The PDK used here is IHP SG13G2 with a modified .lib file: the timing, capacitance and power values were changed, while the .lef, .gds and wire RC files are unchanged. All results below are for the modified .lib, and differ from what the original PDK gives.

**config.mk**
```make
export PLATFORM = ihp-sg13g2
export DESIGN_NAME = mmio_uart_tx
export DESIGN_NICKNAME = d
export VERILOG_FILES = /design/src/rtl/mmio_uart_tx.sv
export SDC_FILE = /design/constraint.sdc
export NUM_CORES = 1
export LEC_CHECK = 0
export BUFFER_PORTS_ARGS = -buffer_cell sg13g2_buf_4
export CORE_ASPECT_RATIO = 1.1
export CORE_MARGIN = 24
export CORE_UTILIZATION = 54
export DETAILED_ROUTE_END_ITERATION = 7
export GPL_TIMING_DRIVEN = 0
export LIB_FILES = /design/modified/sg13g2_stdcell_typ_1p20V_25C.lib
export PLACE_DENSITY = 0.78
export SLEW_MARGIN = 40
export SYNTH_ARGS = -nofsm -noshare
export SYNTH_HDL_FRONTEND = slang
export SYNTH_SLANG_ARGS = --single-unit
```
**constraint.sdc**
```tcl
create_clock -name clk -period 1.6 [get_ports clk]
set_clock_uncertainty 0.1 [all_clocks]
set_input_delay 0.32 -clock clk [delete_from_list [all_inputs] [get_ports clk]]
set_output_delay 0.32 -clock clk [all_outputs]
set_load 0.005 [all_outputs]
```
**src/rtl/mmio_uart_tx.sv**
```systemverilog
// Memory-mapped UART transmitter on the CPU store port: byte stores to TX_ADDR
// are queued in a FIFO and sent 8N1, LSB first, on tx.
module mmio_uart_tx #(
    parameter logic [31:0] TX_ADDR      = 32'hFFFF_0000,
    parameter int          CLKS_PER_BIT = 868,
    parameter int          FIFO_DEPTH   = 16
) (
    input  logic                          clk,
    input  logic                          reset,
    input  logic                          data_write,
    input  logic [7:0]                    data,
    input  logic [31:0]                   data_address,
    output logic                          tx,
    output logic                          busy,
    output logic                          fifo_full,
    output logic [$clog2(FIFO_DEPTH):0]   fifo_count,
    output logic                          overflow
);

    localparam int AW = $clog2(FIFO_DEPTH);
    localparam int CW = AW + 1;
    localparam logic [15:0]   BAUD_LAST = 16'(CLKS_PER_BIT - 1);
    localparam logic [CW-1:0] DEPTH_C   = CW'(FIFO_DEPTH);
    localparam logic [CW-1:0] CNT_ONE   = CW'(1);
    localparam logic [AW-1:0] PTR_ONE   = AW'(1);

    typedef enum logic [1:0] {IDLE, START, DATA, STOP} state_t;

    state_t        state;
    state_t        state_next;
    logic [7:0]    mem [FIFO_DEPTH];
    logic [AW-1:0] wr_ptr;
    logic [AW-1:0] rd_ptr;
    logic [CW-1:0] count;
    logic [CW-1:0] count_next;
    logic [15:0]   baud;
    logic [15:0]   baud_next;
    logic [2:0]    bit_idx;
    logic [2:0]    bit_next;
    logic [7:0]    shift;
    logic          tx_next;
    logic          pop;
    logic          push_req;
    logic          push;
    logic          baud_done;

    // A full FIFO still accepts a store when the head leaves in the same cycle.
    assign push_req  = data_write && (data_address == TX_ADDR);
    assign push      = push_req && ((count != DEPTH_C) || pop);
    assign baud_done = (baud == BAUD_LAST);

    always_comb begin
        state_next = state;
        baud_next  = baud + 16'd1;
        bit_next   = bit_idx;
        pop        = 1'b0;
        tx_next    = 1'b1;
        case (state)
            IDLE: begin
                baud_next = 16'd0;
                if (count != '0) begin
                    pop        = 1'b1;
                    state_next = START;
                end
            end
            START: begin
                tx_next = 1'b0;
                if (baud_done) begin
                    baud_next  = 16'd0;
                    bit_next   = 3'd0;
                    state_next = DATA;
                end
            end
            DATA: begin
                tx_next = shift[0];
                if (baud_done) begin
                    baud_next = 16'd0;
                    bit_next  = bit_idx + 3'd1;
                    if (bit_idx == 3'd7) begin
                        state_next = STOP;
                    end
                end
            end
            STOP: begin
                if (baud_done) begin
                    baud_next = 16'd0;
                    if (count != '0) begin
                        pop        = 1'b1;
                        state_next = START;
                    end else begin
                        state_next = IDLE;
                    end
                end
            end
            default: state_next = IDLE;
        endcase
    end

    always_comb begin
        count_next = count;
        case ({push, pop})
            2'b10:   count_next = count + CNT_ONE;
            2'b01:   count_next = count - CNT_ONE;
            default: count_next = count;
        endcase
    end

    always_ff @(posedge clk or posedge reset) begin
        if (reset) begin
            state     <= IDLE;
            baud      <= 16'd0;
            bit_idx   <= 3'd0;
            tx        <= 1'b1;
            wr_ptr    <= '0;
            rd_ptr    <= '0;
            count     <= '0;
            fifo_full <= 1'b0;
            overflow  <= 1'b0;
        end else begin
            state     <= state_next;
            baud      <= baud_next;
            bit_idx   <= bit_next;
            tx        <= tx_next;
            count     <= count_next;
            fifo_full <= (count_next == DEPTH_C);
            if (push) begin
                wr_ptr <= wr_ptr + PTR_ONE;
            end
            if (pop) begin
                rd_ptr <= rd_ptr + PTR_ONE;
            end
            if (push_req && !push) begin
                overflow <= 1'b1;
            end
        end
    end

    // Data path: FIFO storage and shift register carry no reset.
    always_ff @(posedge clk) begin
        if (push) begin
            mem[wr_ptr] <= data;
        end
        if (pop) begin
            shift <= mem[rd_ptr];
        end else if (state == DATA && baud_done) begin
            shift <= {1'b0, shift[7:1]};
        end
    end

    assign fifo_count = count;
    assign busy       = (state != IDLE) || (count != '0);

endmodule

```
**ihp-sg13g2_excerpts/config.mk**
```make
# Excerpt of ihp-sg13g2/config.mk
# The design's config.mk overrides what is set with ?=.
export DONT_USE_CELLS += \
sg13g2_lgcp_1 \
sg13g2_sighold \
sg13g2_slgcp_1 \
sg13g2_dfrbp_2
export MIN_ROUTING_LAYER    ?= Metal2
export MAX_ROUTING_LAYER    ?= Metal5
```
**ihp-sg13g2_excerpts/tech.lef**
```lef
# Excerpt of ihp-sg13g2/lef/sg13g2_tech.lef
LAYER Metal2
  TYPE ROUTING ;
  DIRECTION VERTICAL ;
  PITCH 0.48 ;
  WIDTH 0.20 ;
END Metal2
LAYER Metal3
  TYPE ROUTING ;
  DIRECTION HORIZONTAL ;
  PITCH 0.42 ;
  WIDTH 0.20 ;
END Metal3
LAYER Metal4
  TYPE ROUTING ;
  DIRECTION VERTICAL ;
  PITCH 0.48 ;
  WIDTH 0.20 ;
END Metal4
LAYER Metal5
  TYPE ROUTING ;
  DIRECTION HORIZONTAL ;
  PITCH 0.42 ;
  WIDTH 0.20 ;
END Metal5
# Excerpt of ihp-sg13g2/lef/sg13g2_stdcell.lef
SITE CoreSite
  CLASS CORE ;
  SIZE 0.48 BY 3.78 ;
END CoreSite
```
**ihp-sg13g2_excerpts/setRC.tcl**
```tcl
# Excerpt of ihp-sg13g2/setRC.tcl
# kohm/um and pF/um, for estimates until the routed wires are extracted.
set_layer_rc -layer Metal2 -resistance 2.53519E-03 -capacitance 1.69121E-04
set_layer_rc -layer Metal3 -resistance 1.54329E-03 -capacitance 1.82832E-04
set_layer_rc -layer Metal4 -resistance 6.31424E-04 -capacitance 1.66454E-04
set_layer_rc -layer Metal5 -resistance 6.84051E-04 -capacitance 8.57431E-05
set_wire_rc -signal -resistance 2.07259E-03 -capacitance 1.73072E-04
set_wire_rc -clock -resistance 2.48603E-03 -capacitance 1.44812E-04
```
**ihp-sg13g2_excerpts/modified/cells.lib**
```liberty
/* Modified .lib (not the original IHP SG13G2 values) */
/* An excerpt, not the whole library; the values are the modified ones that the flow read. Cells:
   for some kinds of gate, the type with the most total area after synthesis (run 1). Some cells of
   the worst setup path after layout (run 1) are included. Some of that path's arcs have their delay
   table, with only the index points near the path's slews and loads. Where several tables fit an
   arc's edges, the slowest sets its delay; tables that set no delay on this path are left out. The
   other tables are samples, cut to their first index points. Other cells, attributes and tables are
   omitted. */
/* /design/modified/sg13g2_stdcell_typ_1p20V_25C.lib (modified) */
library (sg13g2_stdcell_typ_1p20V_25C) {
  delay_model : table_lookup;
  capacitive_load_unit (1,pf);
  leakage_power_unit : "1pW";
  time_unit : "1ns";
  voltage_unit : "1V";
  nom_voltage : 1.2;
  power_lut_template (POWER_7x7ds1) {
    variable_1 : input_transition_time;
    variable_2 : total_output_net_capacitance;
  }
  lu_table_template (TIMING_DELAY_7x7ds1) {
    variable_1 : input_net_transition;
    variable_2 : total_output_net_capacitance;
  }
  power_lut_template (passive_POWER_7x1ds1) {
    variable_1 : input_transition_time;
  }
  cell (sg13g2_a21oi_1) {
    area : 9.072;
    cell_leakage_power : 70.9757;
    pin (Y) {
      direction : "output";
      function : "!((A1*A2)+B1)";
      timing () {
        related_pin : "A1";
        timing_sense : negative_unate;
        timing_type : combinational;
        cell_rise (TIMING_DELAY_7x7ds1) {
          index_1 ("0.0186, 0.0966, 0.174");
          index_2 ("0.001, 0.0234, 0.039");
          values ( \
            "0.0389355, 0.148323, 0.223051", \
            "0.0602977, 0.175264, 0.250344", \
            "0.0719914, 0.197915, 0.27395" \
          );
        }
      }
    }
    pin (A1) {
      direction : "input";
      capacitance : 0.00340573;
    }
    pin (A2) {
      direction : "input";
      capacitance : 0.00344592;
    }
    pin (B1) {
      direction : "input";
      capacitance : 0.00325247;
    }
  }
  cell (sg13g2_and2_1) {
    area : 9.072;
    cell_leakage_power : 166.508;
    pin (X) {
      direction : "output";
      function : "(A*B)";
    }
    pin (A) {
      direction : "input";
      capacitance : 0.0029748;
    }
    pin (B) {
      direction : "input";
      capacitance : 0.00296726;
    }
  }
  cell (sg13g2_and4_1) {
    area : 14.5152;
    pin (X) {
      direction : "output";
      function : "(A*B*C*D)";
      timing () {
        related_pin : "B";
        timing_sense : positive_unate;
        timing_type : combinational;
        cell_rise (TIMING_DELAY_7x7ds1) {
          index_1 ("0.0186, 0.0966");
          index_2 ("0.001, 0.0234");
          values ( \
            "0.0791015, 0.130694", \
            "0.0973685, 0.149138" \
          );
        }
      }
    }
    pin (A) {
      direction : "input";
      capacitance : 0.00277263;
    }
    pin (B) {
      direction : "input";
      capacitance : 0.00292007;
    }
    pin (C) {
      direction : "input";
      capacitance : 0.00291469;
    }
    pin (D) {
      direction : "input";
      capacitance : 0.00292401;
    }
  }
  cell (sg13g2_buf_1) {
    area : 7.2576;
    cell_leakage_power : 105.904;
    pin (X) {
      direction : "output";
      function : "A";
      timing () {
        related_pin : "A";
        timing_sense : positive_unate;
        timing_type : combinational;
        cell_rise (TIMING_DELAY_7x7ds1) {
          index_1 ("0.0966, 0.174, 0.3294, 0.6408");
          index_2 ("0.001, 0.0234");
          values ( \
            "0.0721876, 0.129828", \
            "0.0902956, 0.148578", \
            "0.11563, 0.176352", \
            "0.149689, 0.216637" \
          );
        }
      }
      internal_power () {
        related_pin : "A";
        rise_power (POWER_7x7ds1) {
          index_1 ("0.0186, 0.0966");
          index_2 ("0.001, 0.0234");
          values ( \
            "0.00400009, 0.00428709", \
            "0.00381013, 0.00404538" \
          );
        }
      }
    }
    pin (A) {
      direction : "input";
      capacitance : 0.00221812;
    }
  }
  cell (sg13g2_dfrbpq_1) {
    area : 48.9888;
    cell_leakage_power : 500.306;
    pin (Q) {
      direction : "output";
      function : "IQ";
    }
    pin (CLK) {
      direction : "input";
      capacitance : 0.00310204;
      internal_power () {
        rise_power (passive_POWER_7x1ds1) {
          index_1 ("0.0186, 0.0966, 0.174");
          values ( \
            "0.0102735, 0.00991427, 0.00993882" \
          );
        }
      }
    }
    pin (D) {
      direction : "input";
      capacitance : 0.00158997;
    }
    pin (RESET_B) {
      direction : "input";
      capacitance : 0.00569706;
    }
    ff (IQ,IQN) {
      clear : "RESET_B'";
      clocked_on : "CLK";
      next_state : "D";
    }
  }
  cell (sg13g2_dfrbpq_2) {
    area : 50.8032;
    pin (Q) {
      direction : "output";
      function : "IQ";
      timing () {
        related_pin : "CLK";
        timing_sense : non_unate;
        timing_type : rising_edge;
        cell_rise (TIMING_DELAY_7x7ds1) {
          index_1 ("0.0186, 0.0966");
          index_2 ("0.001, 0.0468, 0.078");
          values ( \
            "0.132308, 0.189004, 0.223415", \
            "0.161972, 0.21866, 0.253046" \
          );
        }
      }
    }
    pin (CLK) {
      direction : "input";
      capacitance : 0.00311255;
    }
    pin (D) {
      direction : "input";
      capacitance : 0.00159407;
    }
    pin (RESET_B) {
      direction : "input";
      capacitance : 0.00574641;
    }
    ff (IQ,IQN) {
      clear : "RESET_B'";
      clocked_on : "CLK";
      next_state : "D";
    }
  }
  cell (sg13g2_inv_1) {
    area : 5.4432;
    cell_leakage_power : 47.2524;
    pin (Y) {
      direction : "output";
      function : "!(A)";
      timing () {
        related_pin : "A";
        timing_sense : negative_unate;
        timing_type : combinational;
        cell_rise (TIMING_DELAY_7x7ds1) {
          index_1 ("0.0186, 0.0966");
          index_2 ("0.001, 0.0234, 0.039");
          values ( \
            "0.0137783, 0.0568809, 0.0858518", \
            "0.0266884, 0.0853439, 0.115469" \
          );
        }
      }
    }
    pin (A) {
      direction : "input";
      capacitance : 0.00324022;
    }
  }
  cell (sg13g2_mux2_1) {
    area : 18.144;
    cell_leakage_power : 187.218;
    pin (X) {
      direction : "output";
      function : "(!S*A0)+(S*A1)";
      timing () {
        related_pin : "S";
        timing_sense : negative_unate;
        timing_type : combinational;
        when : "(A0 * !A1)";
        cell_rise (TIMING_DELAY_7x7ds1) {
          index_1 ("0.0186, 0.0966");
          index_2 ("0.001, 0.0234");
          values ( \
            "0.117873, 0.1885", \
            "0.15184, 0.222573" \
          );
        }
      }
      internal_power () {
        related_pin : "S";
        rise_power (POWER_7x7ds1) {
          index_1 ("0.0186, 0.0966");
          index_2 ("0.001, 0.0234");
          values ( \
            "0.00962138, 0.0100248", \
            "0.00952456, 0.00990753" \
          );
        }
      }
    }
    pin (A0) {
      direction : "input";
      capacitance : 0.00236347;
    }
    pin (A1) {
      direction : "input";
      capacitance : 0.00245192;
    }
    pin (S) {
      direction : "input";
      capacitance : 0.00429276;
    }
  }
  cell (sg13g2_nand4_1) {
    area : 10.8864;
    cell_leakage_power : 64.1003;
    pin (Y) {
      direction : "output";
      function : "!(A*B*C*D)";
      timing () {
        related_pin : "D";
        timing_sense : negative_unate;
        timing_type : combinational;
        cell_fall (TIMING_DELAY_7x7ds1) {
          index_1 ("0.0186, 0.0966");
          index_2 ("0.001, 0.0234");
          values ( \
            "0.0887632, 0.279152", \
            "0.11641, 0.310284" \
          );
        }
      }
    }
    pin (A) {
      direction : "input";
      capacitance : 0.00289974;
    }
    pin (B) {
      direction : "input";
      capacitance : 0.00304044;
    }
    pin (C) {
      direction : "input";
      capacitance : 0.00305936;
    }
    pin (D) {
      direction : "input";
      capacitance : 0.00302933;
    }
  }
  cell (sg13g2_nor2_1) {
    area : 7.2576;
    cell_leakage_power : 63.8511;
    pin (Y) {
      direction : "output";
      function : "!(A+B)";
    }
    pin (A) {
      direction : "input";
      capacitance : 0.00367922;
    }
    pin (B) {
      direction : "input";
      capacitance : 0.00353206;
    }
  }
  cell (sg13g2_nor4_2) {
    area : 21.7728;
    pin (Y) {
      direction : "output";
      function : "!(A+B+C+D)";
      timing () {
        related_pin : "A";
        timing_sense : negative_unate;
        timing_type : combinational;
        cell_rise (TIMING_DELAY_7x7ds1) {
          index_1 ("0.0186, 0.0966");
          index_2 ("0.001, 0.0468");
          values ( \
            "0.112316, 0.389975", \
            "0.138027, 0.416241" \
          );
        }
      }
    }
    pin (A) {
      direction : "input";
      capacitance : 0.00696824;
    }
    pin (B) {
      direction : "input";
      capacitance : 0.00691776;
    }
    pin (C) {
      direction : "input";
      capacitance : 0.00686319;
    }
    pin (D) {
      direction : "input";
      capacitance : 0.0066961;
    }
  }
  cell (sg13g2_o21ai_1) {
    area : 9.072;
    cell_leakage_power : 83.5824;
    pin (Y) {
      direction : "output";
      function : "!((A1+A2)*B1)";
      timing () {
        related_pin : "A1";
        timing_sense : negative_unate;
        timing_type : combinational;
        cell_rise (TIMING_DELAY_7x7ds1) {
          index_1 ("0.0186, 0.0966");
          index_2 ("0.001, 0.0234");
          values ( \
            "0.051468, 0.172193", \
            "0.0734182, 0.197145" \
          );
        }
      }
    }
    pin (A1) {
      direction : "input";
      capacitance : 0.00394471;
    }
    pin (A2) {
      direction : "input";
      capacitance : 0.0039085;
    }
    pin (B1) {
      direction : "input";
      capacitance : 0.00375527;
    }
  }
  cell (sg13g2_or4_1) {
    area : 14.5152;
    cell_leakage_power : 89.3585;
    pin (X) {
      direction : "output";
      function : "(A+B+C+D)";
      timing () {
        related_pin : "A";
        timing_sense : positive_unate;
        timing_type : combinational;
        cell_rise (TIMING_DELAY_7x7ds1) {
          index_1 ("0.0186, 0.0966");
          index_2 ("0.001, 0.0234, 0.039");
          values ( \
            "0.043232, 0.0878022, 0.116081", \
            "0.0708032, 0.115276, 0.143564" \
          );
        }
      }
    }
    pin (A) {
      direction : "input";
      capacitance : 0.00253609;
    }
    pin (B) {
      direction : "input";
      capacitance : 0.00244721;
    }
    pin (C) {
      direction : "input";
      capacitance : 0.0024151;
    }
    pin (D) {
      direction : "input";
      capacitance : 0.00233464;
    }
  }
  cell (sg13g2_tiehi) {
    area : 7.2576;
    cell_leakage_power : 36.001;
    pin (L_HI) {
      direction : "output";
      function : "1";
    }
  }
  cell (sg13g2_xnor2_1) {
    area : 14.5152;
    cell_leakage_power : 251.249;
    pin (Y) {
      direction : "output";
      function : "!(A^B)";
      timing () {
        related_pin : "A";
        timing_sense : non_unate;
        timing_type : combinational;
        cell_rise (TIMING_DELAY_7x7ds1) {
          index_1 ("0.0186, 0.0966, 0.174");
          index_2 ("0.001, 0.0234, 0.039");
          values ( \
            "0.0386212, 0.132355, 0.196206", \
            "0.0581758, 0.155194, 0.219304", \
            "0.0703235, 0.174921, 0.239585" \
          );
        }
      }
    }
    pin (A) {
      direction : "input";
      capacitance : 0.00725211;
    }
    pin (B) {
      direction : "input";
      capacitance : 0.00656392;
    }
  }
}
```
Results with the modified .lib:
* Word-level counts from Yosys, hierarchy flattened
Memory sizes are Yosys's and may differ from the RTL's. Index checks and enable logic that the tools add are counted.
Word-level totals: bits in registers 45, bits in writable memories 128, input port bits 43, output and inout bits 9, logic and storage cells 68, memories 1
Memories:
- mem | depth 16, bits a word 8, rd ports 1, clocked after memory_dff 0, wr ports 1, RTL line 31 | logic [7:0] mem [FIFO_DEPTH];
Operators by class: $add $sub $neg 6, equality and inequality tests 15, muxes and demuxes 21, reductions and logical operators 15
Operators with widths (number):
- == test 32 bit (second input constant) | 1
- case mux 16 bit (2 select lines) | 1
- adder 16 x 1 -> 16 bit (second input constant) | 1
- == test 16 x 10 -> 1 bit (second input constant) | 1
- two-way mux 16 bit | 1
- two-way mux 8 bit | 2
- two-way mux 2 bit | 5
- != test 2 bit (second input constant) | 5
- case mux 5 bit (2 select lines) | 1
- adder 4 x 1 -> 4 bit (second input constant) | 2
- case mux 2 bit (4 select lines) | 1
- == test 2 bit (second input constant) | 3
- two-way mux 3 bit | 2
- case mux 3 bit (2 select lines) | 1
- nonzero test 2 bit | 3
- adder 5 x 1 -> 5 bit (second input constant) | 1
- == test 5 bit (second input constant) | 1
- two-way mux 1 bit | 5
- != test 5 bit (second input constant) | 1
- AND reduction 5 bit | 1
- nonzero test 5 bit | 1
- subtractor 5 x 1 -> 5 bit (second input constant) | 1
- == test 2 x 1 -> 1 bit (second input constant) | 2
- logical AND 1 bit | 4
- 8 further kinds | 10

* Logic depth before layout (Yosys ltp)
Gate-level depths: netlist (run 1).
depth in word-level cells 9, mapped depth 11, gate-level depth less buffers 7

* Least setup slack after synthesis (run 1)
Ideal clock, no wire load.
kind input to register, start point input port data_address[3], end point memory mem[11][0], library setup time 0.097 ns, arrival time 1.509 ns, data required time 1.403 ns, setup slack -0.106 ns, stages on the path 7, path buffers 1, cells stage by stage nor4_1 nand4_1 nor4_2 nand4_1 buf_2 nor2_2 mux2_1
Between the ends: word-level cells in the longest chain between the ends 5
Ends and longest elaborated chain:
- start, declared | RTL line 12 | input logic [31:0] data_address,
- == test 32 bit | RTL line 48 | assign push_req = data_write && (data_address == TX_ADDR);
- logical AND 1 bit | RTL line 48
- logical AND 1 bit | RTL line 49 | assign push = push_req && ((count != DEPTH_C) || pop);
- two-way mux 1 bit | RTL line 140 | if (push) begin
- two-way mux 1 bit (not written as such) | RTL line 141 | mem[wr_ptr] <= data;
- end, declared | RTL line 31
No other way between the ends.

* Worst setup path in the final report (run 1)
start point register baud[8], end point memory mem[8][2]
Between the ends: word-level cells in the longest chain between the ends 7
Ends and longest elaborated chain:
- start, declared | RTL line 36 | logic [15:0] baud;
- start signal, assigned | RTL line 121 | baud <= baud_next;
- == test 16 x 10 -> 1 bit | RTL line 50 | assign baud_done = (baud == BAUD_LAST);
- two-way mux 1 bit | RTL line 85 | if (baud_done) begin
- case mux 1 bit (2 select lines) | RTL line 58 | case (state)
- logical OR 1 bit | RTL line 49
- logical AND 1 bit | RTL line 49
- two-way mux 1 bit | RTL line 140
- two-way mux 1 bit (not written as such) | RTL line 141
No other way between the ends.

* The excerpt's cells in the synthesized netlist (run 1)
Instances and area:
- dfrbpq_1 | number 173, total area 8475.1 µm²
- mux2_1 | number 142, total area 2576.4 µm²
- buf_1 | number 40, total area 290.3 µm²
- xnor2_1 | number 15, total area 217.7 µm²
- nor2_1 | number 28, total area 203.2 µm²
- nand4_1 | number 13, total area 141.5 µm²
- o21ai_1 | number 12, total area 108.9 µm²
- a21oi_1 | number 9, total area 81.6 µm²
- inv_1 | number 13, total area 70.8 µm²
- and2_1 | number 7, total area 63.5 µm²
- and4_1 | number 4, total area 58.1 µm²
- nor4_2 | number 2, total area 43.5 µm²
- or4_1 | number 1, total area 14.5 µm²
- tiehi | number 1, total area 7.3 µm²
- types not in the excerpt (16) | number 138, total area 2520.1 µm²
- total | number 598, total area 14872.5 µm²

* Worst setup path after layout (run 1), arc by arc
With extracted wires. A load is pins plus wire; the timer also models wire resistance, so a delay can differ from the table's value at that load.
Launch: kind register to register, clock arrival at the launching flip-flop 0.3127 ns
Arcs:
- dfrbpq_2 | arc CLK -> Q, transitions rise -> rise, wire delay to the input 0.0000 ns, input transition 0.0239 ns, load capacitance 0.0069 pF, arc delay 0.1416 ns
- nand4_1 | arc D -> Y, transitions rise -> fall, wire delay to the input 0.0001 ns, input transition 0.0232 ns, load capacitance 0.0095 pF, arc delay 0.1626 ns
- nor4_2 | arc D -> Y, transitions fall -> rise, wire delay to the input 0.0001 ns, input transition 0.1446 ns, load capacitance 0.0129 pF, arc delay 0.1735 ns
- buf_1 | arc A -> X, transitions rise -> rise, wire delay to the input 0.0001 ns, input transition 0.1764 ns, load capacitance 0.0100 pF, arc delay 0.1140 ns
- and4_1 | arc B -> X, transitions rise -> rise, wire delay to the input 0.0002 ns, input transition 0.0463 ns, load capacitance 0.0136 pF, arc delay 0.1145 ns
- nor3_2 | arc B -> Y, transitions rise -> fall, wire delay to the input 0.0003 ns, input transition 0.0485 ns, load capacitance 0.0235 pF, arc delay 0.0666 ns
- nor4_2 | arc A -> Y, transitions fall -> rise, wire delay to the input 0.0003 ns, input transition 0.0623 ns, load capacitance 0.0072 pF, arc delay 0.1642 ns
- buf_2 | arc A -> X, transitions rise -> rise, wire delay to the input 0.0001 ns, input transition 0.1305 ns, load capacitance 0.0259 pF, arc delay 0.1241 ns
- nand2b_1 | arc B -> Y, transitions rise -> fall, wire delay to the input 0.0007 ns, input transition 0.0564 ns, load capacitance 0.0102 pF, arc delay 0.0965 ns
- buf_8 | arc A -> X, transitions fall -> fall, wire delay to the input 0.0001 ns, input transition 0.0782 ns, load capacitance 0.0761 pF, arc delay 0.1007 ns
- mux2_1 | arc S -> X, transitions fall -> rise, wire delay to the input 0.0037 ns, input transition 0.0397 ns, load capacitance 0.0075 pF, arc delay 0.1476 ns
End of the path: arrival time 1.7243 ns, data required time 1.7184 ns, setup slack -0.0059 ns

Results with the modified .lib:
==> results.yml, run 1 <==
worst_setup_path:
  crit_chain: "nand4_1 -> nor4_2 -> buf_1 -> and4_1 -> nor3_2 -> nor4_2 -> buf_2 -> nand2b_1 -> buf_8 -> mux2_1"
  reg2reg_to: "mem[8][2]"
  crit_type: "flip-flop to flip-flop"
  crit_path_top_delay_cell: "nor4_2"
  r2r-start: "baud[8]"
  worstPathRequired_ns: 1.72
  rrSetupSlack_ns: -0.006
  end_kind: "flip-flop"
  worst_path_most_repeated_cell: "nor4_2"
  cp_max_fo: 8
  ff2ff_path_depth: 10
  crit_path_max_incr_delay_ns: 0.17
  crit_path_start_kind: "flip-flop"
  cp.arrival_ns: 1.72
place:
  dpl_cell_area_um2: 16700
  dp_hpwl_mm: 19.4
  gp_congestion: 0.533
  port_buffers: 43
  post-place-ws_ns: -0.561
  dp.cells: 802
floorplanning:
  core.rowCount: 45
  die_w_um: 206
  initial_core_util_pct: 55.4
  fp.coreArea_um2: 26900
  fp.dieH_um: 222
  io_pins: 52
  nWellTaps: 0
  die_area_um2: 45800
finish:
  syn_to_final_growth_pct: 27.6
  multi_input_area_um2: 6050
  ff_latch_area_um2: 8490
  drive_gt1_share_pct: 19.4
  diodes: 0
  fin_area_um2: 19000
  final_nets: 928
  fillers: 1079
  fin_cells: 896
grt:
  antenna_found_initial: 0
  overflow: 0
  grt_usage_pct: 8.49
  grt_pass1_vias: 5905
  grt_max_degree: 17
  grt_pass1_wl_mm: 43.4
power_and_ir_drop:
  leakagePower_nw: 473
  p_per_area_nw_per_um2: 480
  ir_worst_vdd_mv: 10.4
clock_tree:
  cts_htree_levels: 5
  insertion_delay_ns: 0.32
  cts_hold_buf: 0
  cts_tree: "built"
  cts-root-buf: "buf_8"
  cts_buffers: 49
  cts_max_path_buffers: 3
  cts_sinks: 173
  clk_pin_slew_ns: 0.03
route:
  drc_errors: 0
  vias_per_cell: 6.18
  totalWireLength_mm: 28.8
  dr.first_iter.drc_count: 345
  final_antenna_net_count: 0
  post_drt_wl_per_cell_um: 32.1
  first_pass_iters: 4
  via_count: 5533
timing:
  fin_ws_ns: -0.00592
  drv_fanout: 1
  worstMarginPinSlew_ns: 0.390
  relSlewSlack_pct: 84.4
  fin_tns_setup_ns: -0.0172
  setup_viol: 4
  hold_viol_final: 0
  rsz0062_at_grt: "yes"
  finalCriticalPeriod_ns: 1.61
  whs_ns: 0.128
  drv_slew: 0
  fmax_ghz: 0.623
  min_period_over_period_pct: 100
run:
  maxCapViolations: 0
yosys:
  yosysTopAreaCellShare_pct: 57.0
  synth_area_leaders: "dfrbpq_1 (57%), mux2_1 (17%), mux4_1 (10%)"
  synthFlopType: "dfrbpq_1"
  syn-instance-count: 598
  ys_ff_latch: 173
  syn_avg_cell_area_um2: 24.9
  synth.distinct_cells: 30
  yosysSeqAreaShare_pct: 57.0
  synthesis.area_um2: 14900
  synth.largest_area_cell: "dfrbpq_1"
  yosysWarnings: 1
run_status:
  failed_checks: "fanout limit, setup timing"
  outcome: "complete, but fails checks"
hold_path:
  min_from: "overflow"
  hold_depth: 1
  worstHoldEndpoint: "overflow"
  hold_class: "flip-flop to flip-flop"
[timing repair]
action | 4_1_cts | 5_1_grt
pin swaps | 19 | 21
setup buffers | 26 | 13
endpoints found under the setup margin | 143 | 145
resized for setup | 39 | 27
[synthesized netlist by cell type (11+ instances only)]
cell type,count
buf_1,40
buf_2,11
dfrbpq_1,173
inv_1,13
mux2_1,142
mux4_1,40
nand2_1,16
nand4_1,13
nor2_1,28
nor3_1,12
o21ai_1,12
xnor2_1,15
xor2_1,11
[how the worst max path moves through the flow]
| stage | cells after the start | start | slack (ns) | end |
|---|---|---|---|---|
| 5_1_grt | 9 | baud[8] | -0.13 | mem[11][2] |
| 3_3_place_gp | 8 | data_address[3] | -0.48 | mem[11][4] |
| 4_1_cts | 9 | baud[9] | -0.07 | mem[13][2] |
| 2_1_floorplan | 7 | data_address[3] | -0.07 | mem[11][0] |
| 6_report | 10 | baud[8] | -0.006 | mem[8][2] |
| 3_5_place_dp | 8 | data_address[3] | -0.56 | mem[9][7] |
[area by class of cell]
cell class,instances,share of cell area [%]
flip-flops and latches,173,44.7
multi-input cells,359,31.9
clock buffers,49,7.93
repair buffers,106,7.14
tie cells,136,5.20
plain buffers,47,2.38
clock inverters,13,0.373
inverters,13,0.373
[state kept, by name, summed over array words and instances (netlist names), 2 cells and up]
| name | count |
|---|---|
| state | 2 |
| shift | 8 |
| fifo_count | 5 |
| baud | 16 |
| wr_ptr | 4 |
| bit_idx | 3 |
| mem | 128 |
| rd_ptr | 4 |
[per-stage QoR]
| step | utilization, % | total power, mW |
|---|---|---|
| global route | 70.6 | 9.36 |
| CTS | 70.0 | 9.14 |
| global placement | 61.4 | 5.60 |
| floorplan | - | 5.56 |
| finish | 70.6 | 9.11 |
| detailed placement | 62.1 | 5.61 |
[logic make-up (layout without fill, tap and decap cells)]
logic type / Yosys count / count (layout) / synth area share [%]
mux: 182 / 182 / 27.6
flops: 173 / 173 / 57.0
simple gates: 122 / 122 / 7.70
buf+inv: 65 / 228 / 3.20
compound gates: 29 / 29 / 1.96
xor+xnor: 26 / 26 / 2.54
other cells: 1 / 136 / 0.0488
[report_power, final]
group           switching, mW  total [mW]  internal (mW)
clock                    1.44        3.53           2.09
combinational          0.0956       0.135         0.0390
sequential     0.000000000524        5.44           5.44
[metal layers]
| layer | share of wire, % | wire length (µm) | track usage [%] | up-vias |
|---|---|---|---|---|
| Metal1 | - | - | - | 2795 |
| Metal2 | 55 | 15700 | 22.2 | 2598 |
| Metal3 | 41 | 11800 | 12.6 | 138 |
| Metal4 | 4.5 | 1280 | 0.331 | 2 |
| Metal5 | 0.0035 | 1 | 0 | - |
[placed cells by master (no fill, tap or decap), types with 3 or more instances in the layout]
| cell | instances |
|---|---|
| nor2b_2 | 3 |
| nand3_1 | 8 |
| a21oi_1 | 7 |
| nor2_2 | 12 |
| buf_4 | 51 |
| tiehi | 136 |
| nand2_2 | 3 |
| buf_8 | 51 |
| o21ai_1 | 12 |
| buf_1 | 66 |
| and2_1 | 7 |
| inv_1 | 26 |
| mux2_1 | 142 |
| xnor2_1 | 15 |
| nor4_2 | 8 |
| a221oi_1 | 3 |
| nand2b_1 | 4 |
| nor2_1 | 25 |
| nand4_1 | 13 |
| buf_16 | 16 |
| dfrbpq_1 | 167 |
| nand2_1 | 13 |
| a22oi_1 | 3 |
| and4_1 | 4 |
| mux4_1 | 40 |
| nor3_2 | 3 |
| nor3_1 | 9 |
| buf_2 | 18 |
| xor2_1 | 11 |
| dfrbpq_2 | 6 |
| nor2b_1 | 5 |
[critical path, delay by kind of cell, from the launching register on]
kind / cells / cell delay (ns)
muxes: 1 / 0.15
DFF: 1 / 0.14
and+or+nand+nor: 6 / 0.77
buffers and inverters: 3 / 0.33
No activity file was read; power rests on OpenSTA's default activity.
==> run 2: changes to the inputs <==
==> constraint.sdc (replaced) <==
create_clock -name clk -period 1.35 [get_ports clk]
set_clock_uncertainty 0.1 [all_clocks]
set_input_delay 0.27 -clock clk [delete_from_list [all_inputs] [get_ports clk]]
set_output_delay 0.27 -clock clk [all_outputs]
set_load 0.005 [all_outputs]
Results with the modified .lib:
==> run 2 against run 1 <==
  * The run still ends with fanout limit, setup timing unresolved
  * Die area did not move
  * Utilization grew 0.28 points
  * Final cell count decreased by 0.33%
  * Setup slack got worse by 0.39 ns
  * Critical endpoint is now mem[3][4]
  * Sequential share of layout area fell by 0.15 points
  * Register-to-register slack got worse by 0.39 ns
  * Worst hold slack lost 0.020 ns
  * Clock-buffer cell count unchanged
  * Combinational power rose by 19%
==> results.yml, run 2 (synthesis gave the netlist of run 1 again) <==
route:
  dr.first_iter.drc_count: 281
  metal3_length_mm: 11.1
  metal2_length_mm: 16.0
  vias_per_cell: 6.21
  first_pass_iters: 4
  via_count: 5542
  totalWireLength_mm: 28.5
  post_drt_wl_per_cell_um: 32.0
  drc_errors: 0
  routed-wl-metal4_mm: 1.46
  final_antenna_net_count: 0
finish:
  fin_area_um2: 19000
  final_common_cell: "dfrbpq_1"
  largest_register_ffs: 128
  fin_cells: 893
  fillers: 1088
  regMostFlops: "mem"
  diodes: 0
  syn_to_final_growth_pct: 28.1
  final_util_pct: 70.9
  reg_top3: "mem x128, baud x16, shift x8"
  mostFrequentLayoutCells: "dfrbpq_1 (164), mux2_1 (142), tiehi (136)"
  final_nets: 925
  drive_gt1_share_pct: 19.6
timing:
  finalCriticalPeriod_ns: 1.75
  relSlewSlack_pct: 84.7
  drv_fanout: 1
  whs_ns: 0.108
  rsz0062_at_grt: "yes"
  fmax_ghz: 0.573
  fin_ws_ns: -0.396
  fin_tns_setup_ns: -41.67
  drv_slew: 0
  worstMarginPinSlew_ns: 0.383
  min_period_over_period_pct: 129
  setup_viol: 147
  hold_viol_final: 0
power_and_ir_drop:
  total_power_mw: 10.8
  ir_worst_vdd_mv: 9.77
  p_per_area_nw_per_um2: 570
  leakagePower_nw: 472
hold_path:
  hold_class: "input pin to flip-flop"
  min_from: "data[7]"
  worstHoldEndpoint: "mem[12][7]"
  hold_depth: 2
worst_setup_path:
  reg2reg_to: "mem[3][4]"
  path_buf_inv: 7
  crit_chain: "buf_1 -> inv_1 -> buf_2 -> nor2_1 -> nand4_1 -> nand3_1 -> buf_1 -> nand4_1 -> buf_4 -> buf_1 -> nor2b_2 -> buf_8 -> mux2_1"
  crit_type: "flip-flop to flip-flop"
  rrSetupSlack_ns: -0.40
  end_kind: "flip-flop"
  crit_cells: 13
  ff2ff_path_depth: 13
  cp_max_fo: 8
  worst_path_most_repeated_cell: "buf_1"
  crit_path_start_kind: "flip-flop"
  cp.arrival_ns: 1.86
  cpLargestDelayFamily: "buffers and inverters"
  crit_path_max_incr_delay_ns: 0.17
  r2r-start: "state[1]"
  crit_path_top_delay_cell: "nand4_1"
  worstPathRequired_ns: 1.47
grt:
  overflow: 0
  grt_pass1_wl_mm: 43.3
  antenna_found_initial: 0
  grt_usage_pct: 8.47
  grt_pass1_vias: 5839
  grt_max_degree: 17
place:
  dpl_cell_area_um2: 16800
  dp.cells: 803
  post-place-ws_ns: -0.812
  gp_congestion: 0.499
  dp_hpwl_mm: 19.5
  port_buffers: 43
run_status:
  outcome: "complete, but fails checks"
  failed_checks: "fanout limit, setup timing"
clock_tree:
  cts_max_path_buffers: 3
  cts_tree: "built"
  cts-root-buf: "buf_8"
  clk_pin_slew_ns: 0.02
  cts_htree_levels: 5
  cts_sinks: 173
  cts_buffers: 49
  insertion_delay_ns: 0.31
floorplanning:
  die_w_um: 206
  fp.dieH_um: 222
  initial_core_util_pct: 55.4
  core.rowCount: 45
  fp.coreArea_um2: 26900
  nWellTaps: 0
  die_area_um2: 45800
  io_pins: 52
run:
  maxCapViolations: 0
-- run 2: worst register-to-register path, stage delays in order (launching register included) --
cell	delay, ns
dfrbpq_1	0.13
buf_1	0.12
inv_1	0.04
buf_2	0.11
nor2_1	0.10
nand4_1	0.17
nand3_1	0.12
buf_1	0.10
nand4_1	0.13
buf_4	0.12
buf_1	0.07
nor2b_2	0.07
buf_8	0.10
mux2_1	0.17
-- run 2: what timing repair did --
item | CTS | global route
hold buffers | 0 | 0
endpoints found under the setup margin | 149 | 163
setup buffers | 26 | 9
gates resized for setup | 44 | 12
pin swaps | 18 | 16
-- run 2: per-layer routing --
metal	share of wire, %	vias to the layer above	GRT usage (%)
Metal5	0	-	0
Metal4	5.1	0	0.331
Metal3	39	157	11.9
Metal2	56	2595	23.0
Metal1	-	2790	-
-- run 2: power by group --
part	total (mW)	switching [mW]	internal [mW]
logic	0.160	0.113	0.0466
clock network	4.24	1.76	2.48
registers	6.45	0.000000000650	6.45
-- run 2: worst max path at each step --
stage	start	end	slack [ns]
global placement	baud[6]	mem[15][5]	-0.71
global route	baud[9]	mem[15][3]	-0.53
detailed placement	state[0]	mem[15][5]	-0.81
CTS	baud[9]	mem[13][4]	-0.37
finish	state[1]	mem[3][4]	-0.40
floorplan	data_address[3]	mem[11][0]	-0.27
-- run 2: cell type report --
| type | count | area [µm²] | area share [%] |
|---|---|---|---|
| repair buffers | 105 | 1430 | 7.50 |
| clock inverters | 13 | 70.8 | 0.372 |
| multi-input cells | 359 | 6020 | 31.6 |
| flip-flops and latches | 173 | 8490 | 44.6 |
| clock buffers | 49 | 1500 | 7.90 |
| inverters | 13 | 70.8 | 0.372 |
| tie cells | 136 | 987 | 5.18 |
| plain buffers | 45 | 470 | 2.47 |
